$ cat config.mk
export PLATFORM = ihp-sg13g2
export DESIGN_NAME = microwave_ctrl_p
export DESIGN_NICKNAME = d
export VERILOG_FILES = /design/src/rtl/microwave_pkg.sv /design/src/rtl/cook_history_buf.sv /design/src/rtl/microwave_ctrl_p.sv
export SDC_FILE = /design/constraint.sdc
export NUM_CORES = 1
export LEC_CHECK = 0
export BUFFER_PORTS_ARGS = -buffer_cell sg13g2_buf_4
export CAP_MARGIN = 20
export CORE_MARGIN = 20
export CORE_UTILIZATION = 30
export DETAILED_ROUTE_END_ITERATION = 6
export PLACE_DENSITY_LB_ADDON = 0.25
export SYNTH_ARGS = -nofsm -noshare
export SYNTH_HDL_FRONTEND = slang
export SYNTH_HIERARCHICAL = 1
export SYNTH_SLANG_ARGS = --single-unit
$ cat constraint.sdc
create_clock -name clk_i -period 7.2 [get_ports clk_i]
set_input_delay 0.72 -clock clk_i [delete_from_list [all_inputs] [get_ports clk_i]]
set_output_delay 0.72 -clock clk_i [all_outputs]
set_load 0.01 [all_outputs]
$ cat src/rtl/microwave_pkg.sv
// Shared types and helpers for the parametrised microwave controller.
package microwave_pkg;

  typedef enum logic [2:0] {
    StIdle  = 3'd0,
    StCook  = 3'd1,
    StPause = 3'd2,
    StDone  = 3'd3
  } state_e;

  typedef enum logic [1:0] {
    ModeManual  = 2'b00,
    ModePresetA = 2'b01,
    ModePresetB = 2'b10,
    ModeDefrost = 2'b11
  } mode_e;

  // Zero means "lowest", over-range clamps; defrost halves but never drops to zero.
  function automatic int unsigned clamp_level(input int unsigned lvl, input int unsigned max_lvl,
                                              input logic defrost);
    int unsigned l;
    l = (lvl == 32'd0) ? 32'd1 : ((lvl > max_lvl) ? max_lvl : lvl);
    if (defrost) l = ((l >> 1) == 32'd0) ? 32'd1 : (l >> 1);
    return l;
  endfunction

endpackage

$ cat src/rtl/cook_history_buf.sv
// Circular log of completed cook times; index 0 reads the most recent entry.
module cook_history_buf #(
  parameter int unsigned DEPTH = 8,
  parameter int unsigned W     = 13,
  localparam int unsigned IdxW = $clog2(DEPTH)
) (
  input  logic            clk_i,
  input  logic            reset_ni,
  input  logic            wr_en_i,
  input  logic [W-1:0]    wr_data_i,
  input  logic            rd_en_i,
  input  logic [IdxW-1:0] rd_idx_i,
  output logic [W-1:0]    rd_data_o,
  output logic [IdxW:0]   count_o
);

  logic [W-1:0]    mem_q [DEPTH];
  logic [IdxW-1:0] wptr_q;
  logic [IdxW:0]   count_q;
  logic [W-1:0]    rd_data_q;
  logic [IdxW-1:0] rd_addr;

  // Power-of-two depth makes the modular walk back from the write pointer free.
  assign rd_addr = wptr_q - 1'b1 - rd_idx_i;

  always_ff @(posedge clk_i) begin
    if (!reset_ni) begin
      wptr_q    <= '0;
      count_q   <= '0;
      rd_data_q <= '0;
    end else begin
      if (wr_en_i) begin
        wptr_q <= wptr_q + 1'b1;
        if (count_q != (IdxW + 1)'(DEPTH)) count_q <= count_q + 1'b1;
      end
      if (rd_en_i) begin
        rd_data_q <= ({1'b0, rd_idx_i} < count_q) ? mem_q[rd_addr] : '0;
      end
    end
  end

  // Storage needs no reset: stale entries are hidden behind count_q.
  always_ff @(posedge clk_i) begin
    if (wr_en_i) mem_q[wptr_q] <= wr_data_i;
  end

  assign rd_data_o = rd_data_q;
  assign count_o   = count_q;

endmodule

$ cat src/rtl/microwave_ctrl_p.sv
// Microwave controller: timed cook with pause, presets, defrost, door interlock and history.
module microwave_ctrl_p
  import microwave_pkg::*;
#(
  parameter int unsigned TICKS_PER_SEC = 100,
  parameter int unsigned TIME_W        = 13,
  parameter int unsigned MAX_SEC       = 5999,
  parameter int unsigned STEP_SEC      = 30,
  parameter int unsigned HEAT_W        = 4,
  parameter int unsigned MAX_LEVEL     = 10,
  parameter int unsigned PRESET_A      = 60,
  parameter int unsigned PRESET_B      = 120,
  parameter int unsigned PRESET_D      = 300,
  parameter int unsigned BEEP_SEC      = 3,
  parameter int unsigned HIST_DEPTH    = 8,
  localparam int unsigned HistIdxW     = $clog2(HIST_DEPTH)
) (
  input  logic                clk_i,
  input  logic                reset_ni,
  input  logic                start_i,
  input  logic                stop_i,
  input  logic                door_i,
  input  logic                inc_i,
  input  logic                dec_i,
  input  logic [1:0]          mode_i,
  input  logic [HEAT_W-1:0]   level_in_i,
  input  logic                hist_rd_en_i,
  input  logic [HistIdxW-1:0] hist_rd_idx_i,
  output logic                lamp_door_o,
  output logic [HEAT_W-1:0]   heat_o,
  output logic [TIME_W-1:0]   remaining_sec_o,
  output logic [2:0]          state_o,
  output logic                done_pulse_o,
  output logic                beep_o,
  output logic [TIME_W-1:0]   hist_rd_data_o,
  output logic [HistIdxW:0]   hist_count_o
);

  localparam int unsigned PreW  = $clog2(TICKS_PER_SEC + 1);
  localparam int unsigned BeepW = $clog2(BEEP_SEC + 1);

  state_e              state_q, state_d;
  logic [TIME_W-1:0]   rem_q, rem_d, prog_q, prog_d;
  logic [PreW-1:0]     pre_q, pre_d;
  logic [HEAT_W-1:0]   level_q, level_d;
  logic [BeepW-1:0]    beep_sec_q, beep_sec_d;
  logic                done_q, done_d;
  logic                start_q, stop_q, inc_q, dec_q;
  logic                start_edge, stop_edge, inc_edge, dec_edge;
  logic                tick, hist_we;

  assign start_edge = start_i & ~start_q;
  assign stop_edge  = stop_i & ~stop_q;
  assign inc_edge   = inc_i & ~inc_q;
  assign dec_edge   = dec_i & ~dec_q;
  assign tick       = (pre_q == PreW'(TICKS_PER_SEC - 1));

  function automatic logic [TIME_W-1:0] sat_add(input logic [TIME_W-1:0] x);
    logic [TIME_W:0] s;
    s = {1'b0, x} + (TIME_W + 1)'(STEP_SEC);
    return (s > (TIME_W + 1)'(MAX_SEC)) ? TIME_W'(MAX_SEC) : s[TIME_W-1:0];
  endfunction

  function automatic logic [TIME_W-1:0] sat_sub(input logic [TIME_W-1:0] x);
    return (x >= TIME_W'(STEP_SEC)) ? x - TIME_W'(STEP_SEC) : '0;
  endfunction

  always_comb begin
    state_d    = state_q;
    rem_d      = rem_q;
    prog_d     = prog_q;
    pre_d      = pre_q;
    level_d    = level_q;
    beep_sec_d = beep_sec_q;
    done_d     = 1'b0;
    hist_we    = 1'b0;
    unique case (state_q)
      StIdle: begin
        // An ignored start still consumes the cycle, so inc/dec lose to it.
        if (!door_i && !stop_edge) begin
          if (start_edge) begin
            case (mode_e'(mode_i))
              ModePresetA: rem_d = TIME_W'(PRESET_A);
              ModePresetB: rem_d = TIME_W'(PRESET_B);
              ModeDefrost: rem_d = TIME_W'(PRESET_D);
              default:     rem_d = rem_q;
            endcase
            if (rem_d != '0) begin
              state_d = StCook;
              pre_d   = '0;
              prog_d  = rem_d;
              level_d = HEAT_W'(clamp_level(32'(level_in_i), MAX_LEVEL, mode_i == ModeDefrost));
            end
          end else if (inc_edge && !dec_edge) begin
            rem_d = sat_add(rem_q);
          end else if (dec_edge && !inc_edge) begin
            rem_d = sat_sub(rem_q);
          end
        end
      end
      StCook: begin
        if (door_i || stop_edge) begin
          state_d = StPause;
        end else begin
          if (start_edge) begin
            rem_d  = sat_add(rem_q);
            prog_d = sat_add(prog_q);
          end
          pre_d = tick ? '0 : pre_q + 1'b1;
          if (tick) begin
            rem_d = rem_d - 1'b1;
            if (rem_d == '0) begin
              state_d    = StDone;
              done_d     = 1'b1;
              hist_we    = 1'b1;
              pre_d      = '0;
              beep_sec_d = '0;
            end
          end
        end
      end
      StPause: begin
        if (!door_i) begin
          if (stop_edge) begin
            state_d = StIdle;
            rem_d   = '0;
          end else if (start_edge) begin
            state_d = StCook;
          end
        end
      end
      StDone: begin
        if (door_i || stop_edge) begin
          state_d = StIdle;
        end else begin
          pre_d = tick ? '0 : pre_q + 1'b1;
          if (tick) begin
            if (beep_sec_q == BeepW'(BEEP_SEC - 1)) state_d = StIdle;
            else beep_sec_d = beep_sec_q + 1'b1;
          end
        end
      end
      default: state_d = StIdle;
    endcase
  end

  always_ff @(posedge clk_i) begin
    if (!reset_ni) begin
      state_q    <= StIdle;
      rem_q      <= '0;
      prog_q     <= '0;
      pre_q      <= '0;
      level_q    <= '0;
      beep_sec_q <= '0;
      done_q     <= 1'b0;
      start_q    <= 1'b0;
      stop_q     <= 1'b0;
      inc_q      <= 1'b0;
      dec_q      <= 1'b0;
    end else begin
      state_q    <= state_d;
      rem_q      <= rem_d;
      prog_q     <= prog_d;
      pre_q      <= pre_d;
      level_q    <= level_d;
      beep_sec_q <= beep_sec_d;
      done_q     <= done_d;
      start_q    <= start_i;
      stop_q     <= stop_i;
      inc_q      <= inc_i;
      dec_q      <= dec_i;
    end
  end

  cook_history_buf #(
    .DEPTH (HIST_DEPTH),
    .W     (TIME_W)
  ) u_hist (
    .clk_i     (clk_i),
    .reset_ni  (reset_ni),
    .wr_en_i   (hist_we),
    .wr_data_i (prog_d),
    .rd_en_i   (hist_rd_en_i),
    .rd_idx_i  (hist_rd_idx_i),
    .rd_data_o (hist_rd_data_o),
    .count_o   (hist_count_o)
  );

  // Heat is gated by the live door input so opening it kills power in the same cycle.
  assign heat_o          = (state_q == StCook && !door_i) ? level_q : '0;
  assign lamp_door_o     = door_i | (state_q == StCook);
  assign remaining_sec_o = rem_q;
  assign state_o         = state_q;
  assign done_pulse_o    = done_q;
  assign beep_o          = (state_q == StDone);

endmodule

==> flow_summary.ini, run 1 <==
[run_status]
status = complete, but fails checks
violations = fanout limit

[sta]
setup_slack_ps = 4070
fin_crit_ps = 3130
max_freq_mhz = 319
rsz0062_at_grt = no
hold_viol_final = 0
finalMaxSlewViolations = 0
skew_ps = 13.0
finalCritPeriodShare = 0.435
drv_fanout = 1
finalSetupTns_ps = 0
whs_ps = 299
tightest_slew_ps = 608
slew_headroom = 0.757
setup_viol = 0

[finish]
insertedDiodeCount = 0
fin_nets = 1519
area_growth_pct = 16.3
design_area_um2 = 22400
fillers = 4111
layout-drive-gt1-share = 0.0841

[power_and_ir_drop]
peakVddDrop_v = 0.00157
seqPwrFrac = 0.509
p_clk_frac = 0.394
share_comb_of_total_power = 0.097
p_sw_uw = 496
power.internal_uw = 2010
leakage_uw = 2.64
powerDensity_nw_per_um2 = 112
swShare = 0.197

[yosys]
ys_top_cells_by_area = dfrbpq_1, mux2_1, o21ai_1
synth_flop_cell = dfrbpq_1
yosys.area.top_type_share = 0.433
synth_area_um2 = 19200
netlist.top_cell.by_area = dfrbpq_1
yosys_warnings = 4
synth_seq_cells = 170
seq_area_frac_synth = 0.433
syn_inst = 1247
synth.distinct_cells = 39
synth_area_per_cell_um2 = 15.4
synth_most_common_cell = dfrbpq_1
synthTopCellsByCount = dfrbpq_1, o21ai_1, mux2_1

[clock_network]
insertion_delay_ps = 380
cts-root-buf = buf_8
cts_resized = 0
cts_hold_buf = 0
cts_setup_buffers = 0
cts_buffers = 49
clk_pin_slew_ps = 30
cts_buffer_depth = 3
cts_tree = done
clock-sinks = 170
h-tree-depth = 5

[floorplan]
initial_utilization = 0.305
n_tap_cell = 0
die_y_um = 293
coreArea_um2 = 63100
dieArea_um2 = 86000
row_count = 66
num_io_pins = 57
die_w_um = 293

[placed_design]
numPortBuffers = 55
post-place-ws_ps = 3880
dp.final_hpwl_um = 31000
place_area_um2 = 20800
gp_congestion = 0.489

[critical_path]
crit_fanout = 8
r2r-end = u_hist/mem_q[3][8]$_DFFE_PP_
r2r_setup_slack_ps = 4070
required_ps = 7430
rr_startpoint = remaining_sec_o[7]$_SDFFE_PN0P_
crit_path_start_kind = register
end_kind = register
ff2ff_path_depth = 14
arrival_ps = 3370
critPathKind = reg -> reg

[grt]
grt_pass1_vias = 9211
overflow = 0
grt_pass1_wl_um = 62200
grt_antenna_before_repair = 0
grt_max_degree = 17
grt_use_total = 0.0622

[job]
maxCapViolations = 0

[detailed_routing]
routed_wl_um = 40300
via_per_inst = 5.99
ant_nets = 0
route.metal4.wl_um = 1220
wl_per_cell_um = 26.7
drc_errors = 0
drtIter0Drc = 502
metal2_length_um = 20200
dr_wl_metal3_um = 18800
dr.pass1.iters = 5
vias = 9038

[hold_path]
worst_hold_path_type = reg -> reg
whs_path_depth = 2
hp-start = u_hist/mem_q[1][5]$_DFFE_PP_
min_delay_worst_endpoint = u_hist/mem_q[1][5]$_DFFE_PP_
==> how the worst max path moves through the flow <==
stage,slack (ps),end,start,cells past startpoint
after floorplan,4490,u_hist/mem_q[2][10]$_DFFE_PP_,start_i,14
after global placement,3970,u_hist/mem_q[3][8]$_DFFE_PP_,start_i,14
after detailed placement,3880,u_hist/mem_q[3][8]$_DFFE_PP_,start_i,14
after CTS,4090,u_hist/mem_q[3][8]$_DFFE_PP_,remaining_sec_o[7]$_SDFFE_PN0P_,14
after global routing,3720,u_hist/mem_q[3][8]$_DFFE_PP_,remaining_sec_o[7]$_SDFFE_PN0P_,14
final,4070,u_hist/mem_q[3][8]$_DFFE_PP_,remaining_sec_o[7]$_SDFFE_PN0P_,14
==> kinds of logic after synthesis <==
kind of cell,after synthesis,synth area share
compound gates,307,0.162
xor+xnor,26,0.0196
buf+inv,216,0.0867
flops,170,0.433
mux,122,0.116
other cells,3,0.00113
simple gates,403,0.181
==> routing by layer <==
metal	part of all wire	track usage	vias up
Metal3	0.47	0.106	203
Metal2	0.50	0.146	4111
Metal5	0.0010	0	-
Metal1	-	-	4718
Metal4	0.030	0.000852	6
==> state kept, by name, indices dropped and copies added, names as in the netlist <==
register          count
u_hist/mem_q        104
prog_q               13
remaining_sec_o      13
u_hist/rd_data_o     13
pre_q                 7
level_q               4
u_hist/count_o        4
u_hist/wptr_q         3
beep_sec_q            2
state_o               2
dec_q                 1
done_pulse_o          1
inc_q                 1
start_q               1
stop_q                1
==> stage by stage <==
| stage | cells | power [uW] | utilization |
|---|---|---|---|
| after detailed placement | 1451 | 1530 | 0.330 |
| after floorplan | 1415 | 1460 | - |
| after global placement | 1451 | 1530 | 0.330 |
| after global routing | 1510 | 2600 | 0.355 |
| final | 1510 | 2510 | 0.355 |
| after CTS | 1510 | 2530 | 0.355 |
==> power by group through the flow <==
stage	clock [uW]	combinational (uW)	sequential, uW
after detailed placement	0	242	1290
after global routing	1050	272	1280
final	988	245	1280
after global placement	0	243	1290
after CTS	1010	243	1280
after floorplan	0	178	1280
==> critical path, cell delays in order (launching register included) <==
cell      delay [ps]
dfrbpq_1         240
buf_1            210
nand4_1          280
nor3_2           320
o21ai_1          120
a21o_1           170
nor3_2           120
nand4_1          310
nor2b_2          240
nand3_1          170
nor2_1           260
buf_1            220
buf_1            190
nand2_1           90
o21ai_1           50
==> placed cells by master, fill, tap and decap left out, drive strengths merged, types with 5 or more instances in the layout <==
| cell | synthesis | final |
|---|---|---|
| nor2b | 16 | 16 |
| xor2 | 8 | 8 |
| inv | 106 | 116 |
| a21oi | 91 | 91 |
| nand4 | 16 | 16 |
| tiehi | 2 | 170 |
| nand2b | 29 | 29 |
| a21o | 33 | 33 |
| and2 | 46 | 46 |
| and3 | 6 | 6 |
| nor3 | 33 | 33 |
| a22oi | 26 | 26 |
| mux2 | 122 | 122 |
| nor2 | 96 | 96 |
| o21ai | 127 | 127 |
| dfrbpq | 170 | 170 |
| buf | 110 | 195 |
| or2 | 10 | 10 |
| a221oi | 30 | 30 |
| nand2 | 100 | 100 |
| xnor2 | 18 | 18 |
| nand3 | 30 | 30 |
| nand3b | 5 | 5 |
| nor4 | 9 | 9 |
==> layout make-up <==
class | count | area, um^2 | area share
Multi-Input combinational cell | 858 | 9230 | 0.412
Tie cell | 171 | 1240 | 0.0554
Sequential cell | 170 | 8330 | 0.372
Clock buffer | 49 | 1500 | 0.0672
Timing Repair Buffer | 146 | 1460 | 0.0652
Clock inverter | 10 | 54.4 | 0.00243
Inverter | 106 | 577 | 0.0258
No activity file was read; power rests on OpenSTA's default activity.
==> inputs of run 2 (changes only) <==
Settings changed: ABC_AREA from default to 1.
Clock period 7.2 ns to 2.6 ns, I/O delays scaled along.
==> run 2 against run 1 <==
The run still ends with fanout limit unresolved. Critical path depth is 10 higher. Synthesized cell count grew 9.3%. Utilization increased by 2.4 points. Area after synthesis is 4.8% lower. Clock power rose to 2.8 times the previous value. Maximum frequency is 28% higher. Sequential cell count unchanged. Sequential share of layout area decreased by 0.34 points. Clock skew decreased by 2.5 ps. Routed wire length shrank 3.0%. Clock-buffer cell count is the same. First-iteration DRC count is 20% lower. Critical endpoint is now u_hist/mem_q[3][5]$_DFFE_PP_. Largest power group unchanged.
==> flow_summary.ini, run 2 <==
[grt]
grt_antenna_before_repair = 0
grt_use_total = 0.0626
use_metal2 = 0.149
busiest_layer = Metal2
grt_pass1_vias = 9489
overflow = 0
grtUsagemetal4 = 0.00116
grt_pass1_wl_um = 60600
grt_max_degree = 17
metal3_usage = 0.105

[finish]
fillers = 3893
utilization = 0.379
stdcell_count = 1724
regMostFlops = u_hist/mem_q
design_area_um2 = 22600
layout-drive-gt1-share = 0.119
largest_register_ffs = 104
insertedDiodeCount = 0
final_cell_mix = nand2_1, inv_1, tiehi
final_common_cell = nand2_1
area_growth_pct = 23.5
fin_nets = 1733

[power_and_ir_drop]
peakVddDrop_v = 0.0100
share_comb_of_total_power = 0.088
powerDensity_nw_per_um2 = 307
p_clk_frac = 0.396
p_sw_uw = 1330
power.internal_uw = 5610
power.total_uw = 6940
leakage_uw = 2.41
swShare = 0.192
seqPwrFrac = 0.516

[yosys]
syn_inst = 1363
synth.distinct_cells = 33
synthTopCellsByCount = nand2_1, dfrbpq_1, inv_1
netlist.top_cell.by_area = dfrbpq_1
seq_area_frac_synth = 0.455
synth_area_per_cell_um2 = 13.4
yosys_warnings = 4
yosys.area.top_type_share = 0.455
ys_top_cells_by_area = dfrbpq_1, nand2_1, o21ai_1
synth_flop_cell = dfrbpq_1
synth_seq_cells = 170
synth_most_common_cell = nand2_1
synth_area_um2 = 18300

[critical_path]
cp_top_family = simple AND/OR/NAND/NOR gates
crit_fanout = 6
critical-path-slowest-cell = dfrbpq_2
crit_path_start_kind = register
path_cells = nor2_2 > nand3_1 > buf_2 > nand4_1 > buf_2 > nor2_2 > nand3_1 > nand2_2 > nand2_2 > nand2_2 > inv_4 > nand2b_2 > nand2_2 > o21ai_1 > nand2_2 > nor3_2 > nand4_1 > nor2_2 > inv_2 > nor2_2 > nand2b_1 > buf_8 > buf_2 > o21ai_1
arrival_ps = 2670
r2r_setup_slack_ps = 160
cpPeakStageDelay_ps = 190
ff2ff_path_depth = 24
critPathKind = reg -> reg
end_kind = register
path_buf_inv = 6
r2r-end = u_hist/mem_q[3][5]$_DFFE_PP_
required_ps = 2830
crit_top_cell = nand2_2
rr_startpoint = remaining_sec_o[1]$_SDFFE_PN0P_

[job]
maxCapViolations = 0

[floorplan]
coreArea_um2 = 59700
row_count = 64
dieArea_um2 = 82400
n_tap_cell = 0
num_io_pins = 57
initial_utilization = 0.307
die_w_um = 287
die_y_um = 287

[placed_design]
place_area_um2 = 20700
gp_congestion = 0.504
place_inst = 1640
numPortBuffers = 55
dp.final_hpwl_um = 30600

[detailed_routing]
via_per_inst = 5.52
wl_per_cell_um = 22.7
drc_errors = 0
vias = 9512
routed_wl_um = 39100
drtIter0Drc = 403
dr.pass1.iters = 5
ant_nets = 0

[sta]
fin_crit_ps = 2440
slew_headroom = 0.845
finalMaxSlewViolations = 0
skew_ps = 10.5
max_freq_mhz = 410
rsz0062_at_grt = yes
finalCritPeriodShare = 0.938
setup_viol = 0
tightest_slew_ps = 388
hold_viol_final = 0
drv_fanout = 1

[hold_path]
worst_hold_path_type = in -> reg
whs_path_depth = 3
min_delay_worst_endpoint = start_q$_SDFF_PN0_
hp-start = start_i

[run_status]
status = complete, but fails checks
violations = fanout limit

[clock_network]
insertion_delay_ps = 380
cts_tree = done
clk_pin_slew_ps = 30
cts-root-buf = buf_8
clock-sinks = 170
cts_buffer_depth = 3
h-tree-depth = 5
cts_buffers = 49
==> run 2: changes by cell type in the layout (fill, tap and decap cells not counted), moves of 29 or more <==
cell	previous run	this run
and2_1	46	3
buf_1	91	120
inv_1	116	175
mux2_1	112	0
nand2_1	100	280
nand2_2	0	29
nand3_1	30	131
o21ai_1	127	163
==> run 2: cells by family (layout without fill, tap and decap cells) <==
| logic type | Yosys count | after routing | synth area share |
|---|---|---|---|
| other cells | 3 | 171 | 0.00119 |
| xor+xnor | 17 | 17 | 0.0135 |
| flops | 170 | 170 | 0.455 |
| compound gates | 295 | 295 | 0.154 |
| buf+inv | 247 | 440 | 0.0910 |
| simple gates | 631 | 631 | 0.286 |
==> run 2: what timing repair did <==
| item | 4_1_cts | 5_1_grt |
|---|---|---|
| setup endpoints to repair | 33 | 108 |
| setup buffers | 0 | 23 |
| hold buffers | 0 | 2 |
| gates cloned | 0 | 0 |
| gates resized for setup | 2 | 35 |
| pin swaps | 0 | 6 |
| endpoints found under the hold margin | 0 | 2 |
==> run 2: cell type report <==
type / count / area [um^2] / area share
tie cells: 171 / 1240 / 0.0549
multi-input cells: 943 / 8350 / 0.369
clock buffers: 49 / 1500 / 0.0665
inverters: 174 / 978 / 0.0433
clock inverters: 10 / 54.4 / 0.00241
repair buffers: 207 / 2150 / 0.0950
flip-flops and latches: 170 / 8330 / 0.369
==> run 2: how the worst max path moves through the flow <==
stage                                         end                             from  depth (start not counted)  slack, ps
global placement     u_hist/mem_q[7][8]$_DFFE_PP_  remaining_sec_o[1]$_SDFFE_PN0P_                         22         40
CTS                  u_hist/mem_q[2][4]$_DFFE_PP_  remaining_sec_o[1]$_SDFFE_PN0P_                         22         40
global route         u_hist/mem_q[3][5]$_DFFE_PP_  remaining_sec_o[1]$_SDFFE_PN0P_                         24        -70
detailed placement  u_hist/mem_q[7][10]$_DFFE_PP_  remaining_sec_o[1]$_SDFFE_PN0P_                         22        -30
finish               u_hist/mem_q[3][5]$_DFFE_PP_  remaining_sec_o[1]$_SDFFE_PN0P_                         24        160
floorplan           u_hist/mem_q[3][10]$_DFFE_PP_  remaining_sec_o[1]$_SDFFE_PN0P_                         22        190
==> run 2: power by group through the flow <==
stage	Clock (uW)	Combinational, uW	Sequential, uW
after floorplan	0	388	3610
after global placement	0	579	3610
after detailed placement	0	580	3610
after CTS	2790	582	3580
after global routing	2910	683	3580
final	2750	609	3580
==> run 2: through the flow <==
stage | TNS (ps) | worst slack [ps] | hold slack (ps)
after floorplan | 0 | 193 | 266
after global placement | 0 | 35.8 | 275
after detailed placement | -153 | -32.3 | 279
after CTS | 0 | 39.5 | 1.11
after global routing | -1090 | -65.8 | 4.33
final | 0 | 162 | 27.4
==> run 2: routing by layer <==
| metal | up-vias | routed length [um] |
|---|---|---|
| Metal5 | - | 66 |
| Metal2 | 4189 | 19900 |
| Metal4 | 10 | 1250 |
| Metal3 | 187 | 17900 |
| Metal1 | 5126 | - |
==> run 2: worst min-delay path, stage by stage <==
cell and delay [ps]:
buf_4 60, nand2_1 30, inv_1 20
==> inputs of run 3 (changes only) <==
Settings changed: ABC_AREA 1 to default.
Clock period 2.6 ns to 2 ns, I/O delays scaled along.
==> run 3 against run 2 <==
The run still ends with fanout limit unresolved. Maximum frequency rose by 22%. Non-clock buffer count grew 66. Design area up 8.1%. Register-to-register slack worse by 150 ps. Critical endpoint is now u_hist/mem_q[7][4]$_DFFE_PP_. Largest power group unchanged.
==> flow_summary.ini, run 3 (synthesized netlist as in run 1, its figures left out) <==
[run_status]
status = complete, but fails checks
violations = fanout limit

[critical_path]
cpPeakStageDelay_ps = 200
crit_path_start_kind = register
path_cells = nand4_1 > nor3_2 > buf_8 > o21ai_1 > a21o_1 > nor3_2 > nand4_1 > nor2b_2 > buf_8 > nand4_1 > buf_4 > buf_4 > mux2_1
crit_fanout = 5
critical-path-slowest-cell = dfrbpq_2
r2r_setup_slack_ps = 9
required_ps = 2260
end_kind = register
critPathKind = reg -> reg
crit_top_cell = nand4_1
arrival_ps = 2250

[grt]
grt_antenna_before_repair = 0
grt_use_total = 0.0676
grt_max_degree = 17
overflow = 0
grt_pass1_vias = 9891
grt_pass1_wl_um = 67900

[clock_network]
h-tree-depth = 5
cts-root-buf = buf_8
cts_tree = done
clock-sinks = 170
clk_pin_slew_ps = 30
cts_buffer_depth = 3
insertion_delay_ps = 380
cts_buffers = 49

[finish]
regMostFlops = u_hist/mem_q
layout-drive-gt1-share = 0.148
largest_register_ffs = 104
final_common_cell = tiehi
fin_nets = 1646
insertedDiodeCount = 0
final_cell_mix = tiehi, dfrbpq_1, buf_1
stdcell_count = 1637
area_growth_pct = 27.0

[hold_path]
worst_hold_path_type = in -> reg

[power_and_ir_drop]
peakVddDrop_v = 0.0145
p_clk_frac = 0.387
seqPwrFrac = 0.500
share_comb_of_total_power = 0.113
leakage_uw = 2.56
powerDensity_nw_per_um2 = 376
swShare = 0.201
p_sw_uw = 1840
power.internal_uw = 7350

[sta]
whs_ps = 38.2
drv_fanout = 1
finalCritPeriodShare = 0.996
hold_viol_final = 0
max_freq_mhz = 502
slew_headroom = 0.850
fin_crit_ps = 1990
rsz0062_at_grt = yes
tightest_slew_ps = 376
finalMaxSlewViolations = 0
skew_ps = 10.6
setup_viol = 0

[detailed_routing]
routed_wl_um = 43900
drtIter0Drc = 506
dr_wl_metal3_um = 20100
ant_nets = 0
highest_layer = Metal5
metal2_length_um = 22200
drc_errors = 0
wl_per_cell_um = 26.8
via_per_inst = 5.88
route.metal4.wl_um = 1650
dr.pass1.iters = 5
vias = 9628

[placed_design]
gp_congestion = 0.488
dp.final_hpwl_um = 33600
numPortBuffers = 55
place_inst = 1550

[floorplan]
num_io_pins = 57
row_count = 66
die_w_um = 293
dieArea_um2 = 86000
die_y_um = 293
initial_utilization = 0.305
coreArea_um2 = 63100
n_tap_cell = 0

[job]
maxCapViolations = 0
-- run 3: per-stage QoR --
step                area (um^2)  setup slack [ps]  utilization  TNS [ps]  total power (uW)
global route              24400              -170        0.387    -10920              9530
floorplan                 20600             -50.2            -     -1010              5270
global placement          22200             -63.9        0.352     -2880              5630
finish                    24400              8.72        0.387         0              9200
detailed placement        22200              -100        0.352     -6690              5630
CTS                       24000              2.56        0.380         0              9240
-- run 3: path summary, 6_finish.rpt --
path,start,endpoint,cells after the start
max,remaining_sec_o[7]$_SDFFE_PN0P_,u_hist/mem_q[7][4]$_DFFE_PP_,13
min,level_in_i[3],level_q[3]$_SDFFE_PN0P_,3
max reg2reg,remaining_sec_o[7]$_SDFFE_PN0P_,u_hist/mem_q[7][4]$_DFFE_PP_,13
min reg2reg,u_hist/mem_q[5][3]$_DFFE_PP_,u_hist/mem_q[5][3]$_DFFE_PP_,2
-- run 3: area by class of cell --
cell class                      instances  area (um^2)
Fill cell                            4016        38700
Inverter                              106          577
Tie cell                              171         1240
Timing Repair Buffer                  273         3320
Sequential cell                       170         8340
Clock inverter                         10         54.4
Multi-Input combinational cell        858         9400
Clock buffer                           49         1500
-- run 3: critical path: cells and delay by family, from the launching register on --
kind            cells  cell delay (ps)
compound gates      2              180
buf+inv             4              450
flops               1              200
mux                 1              140
simple gates        6              900
-- run 3: metal layers --
| metal | up-vias | GRT usage |
|---|---|---|
| Metal5 | - | 0 |
| Metal3 | 243 | 0.113 |
| Metal2 | 4391 | 0.160 |
| Metal1 | 4990 | - |
| Metal4 | 4 | 0.00311 |
-- run 3: repair_timing --
action                                  CTS  global route
hold endpoints to repair                  4             0
pin swaps                                10            24
hold buffers                              4             0
gates resized for setup                   9            61
endpoints found under the setup margin  106           121
setup buffers                            14            15
-- run 3: power by group through the flow --
stage,Clock [uW],Sequential (uW),Combinational [uW]
after floorplan,0,4620,646
after global placement,0,4630,993
after detailed placement,0,4640,994
after CTS,3630,4600,1010
after global routing,3780,4600,1150
final,3560,4600,1040
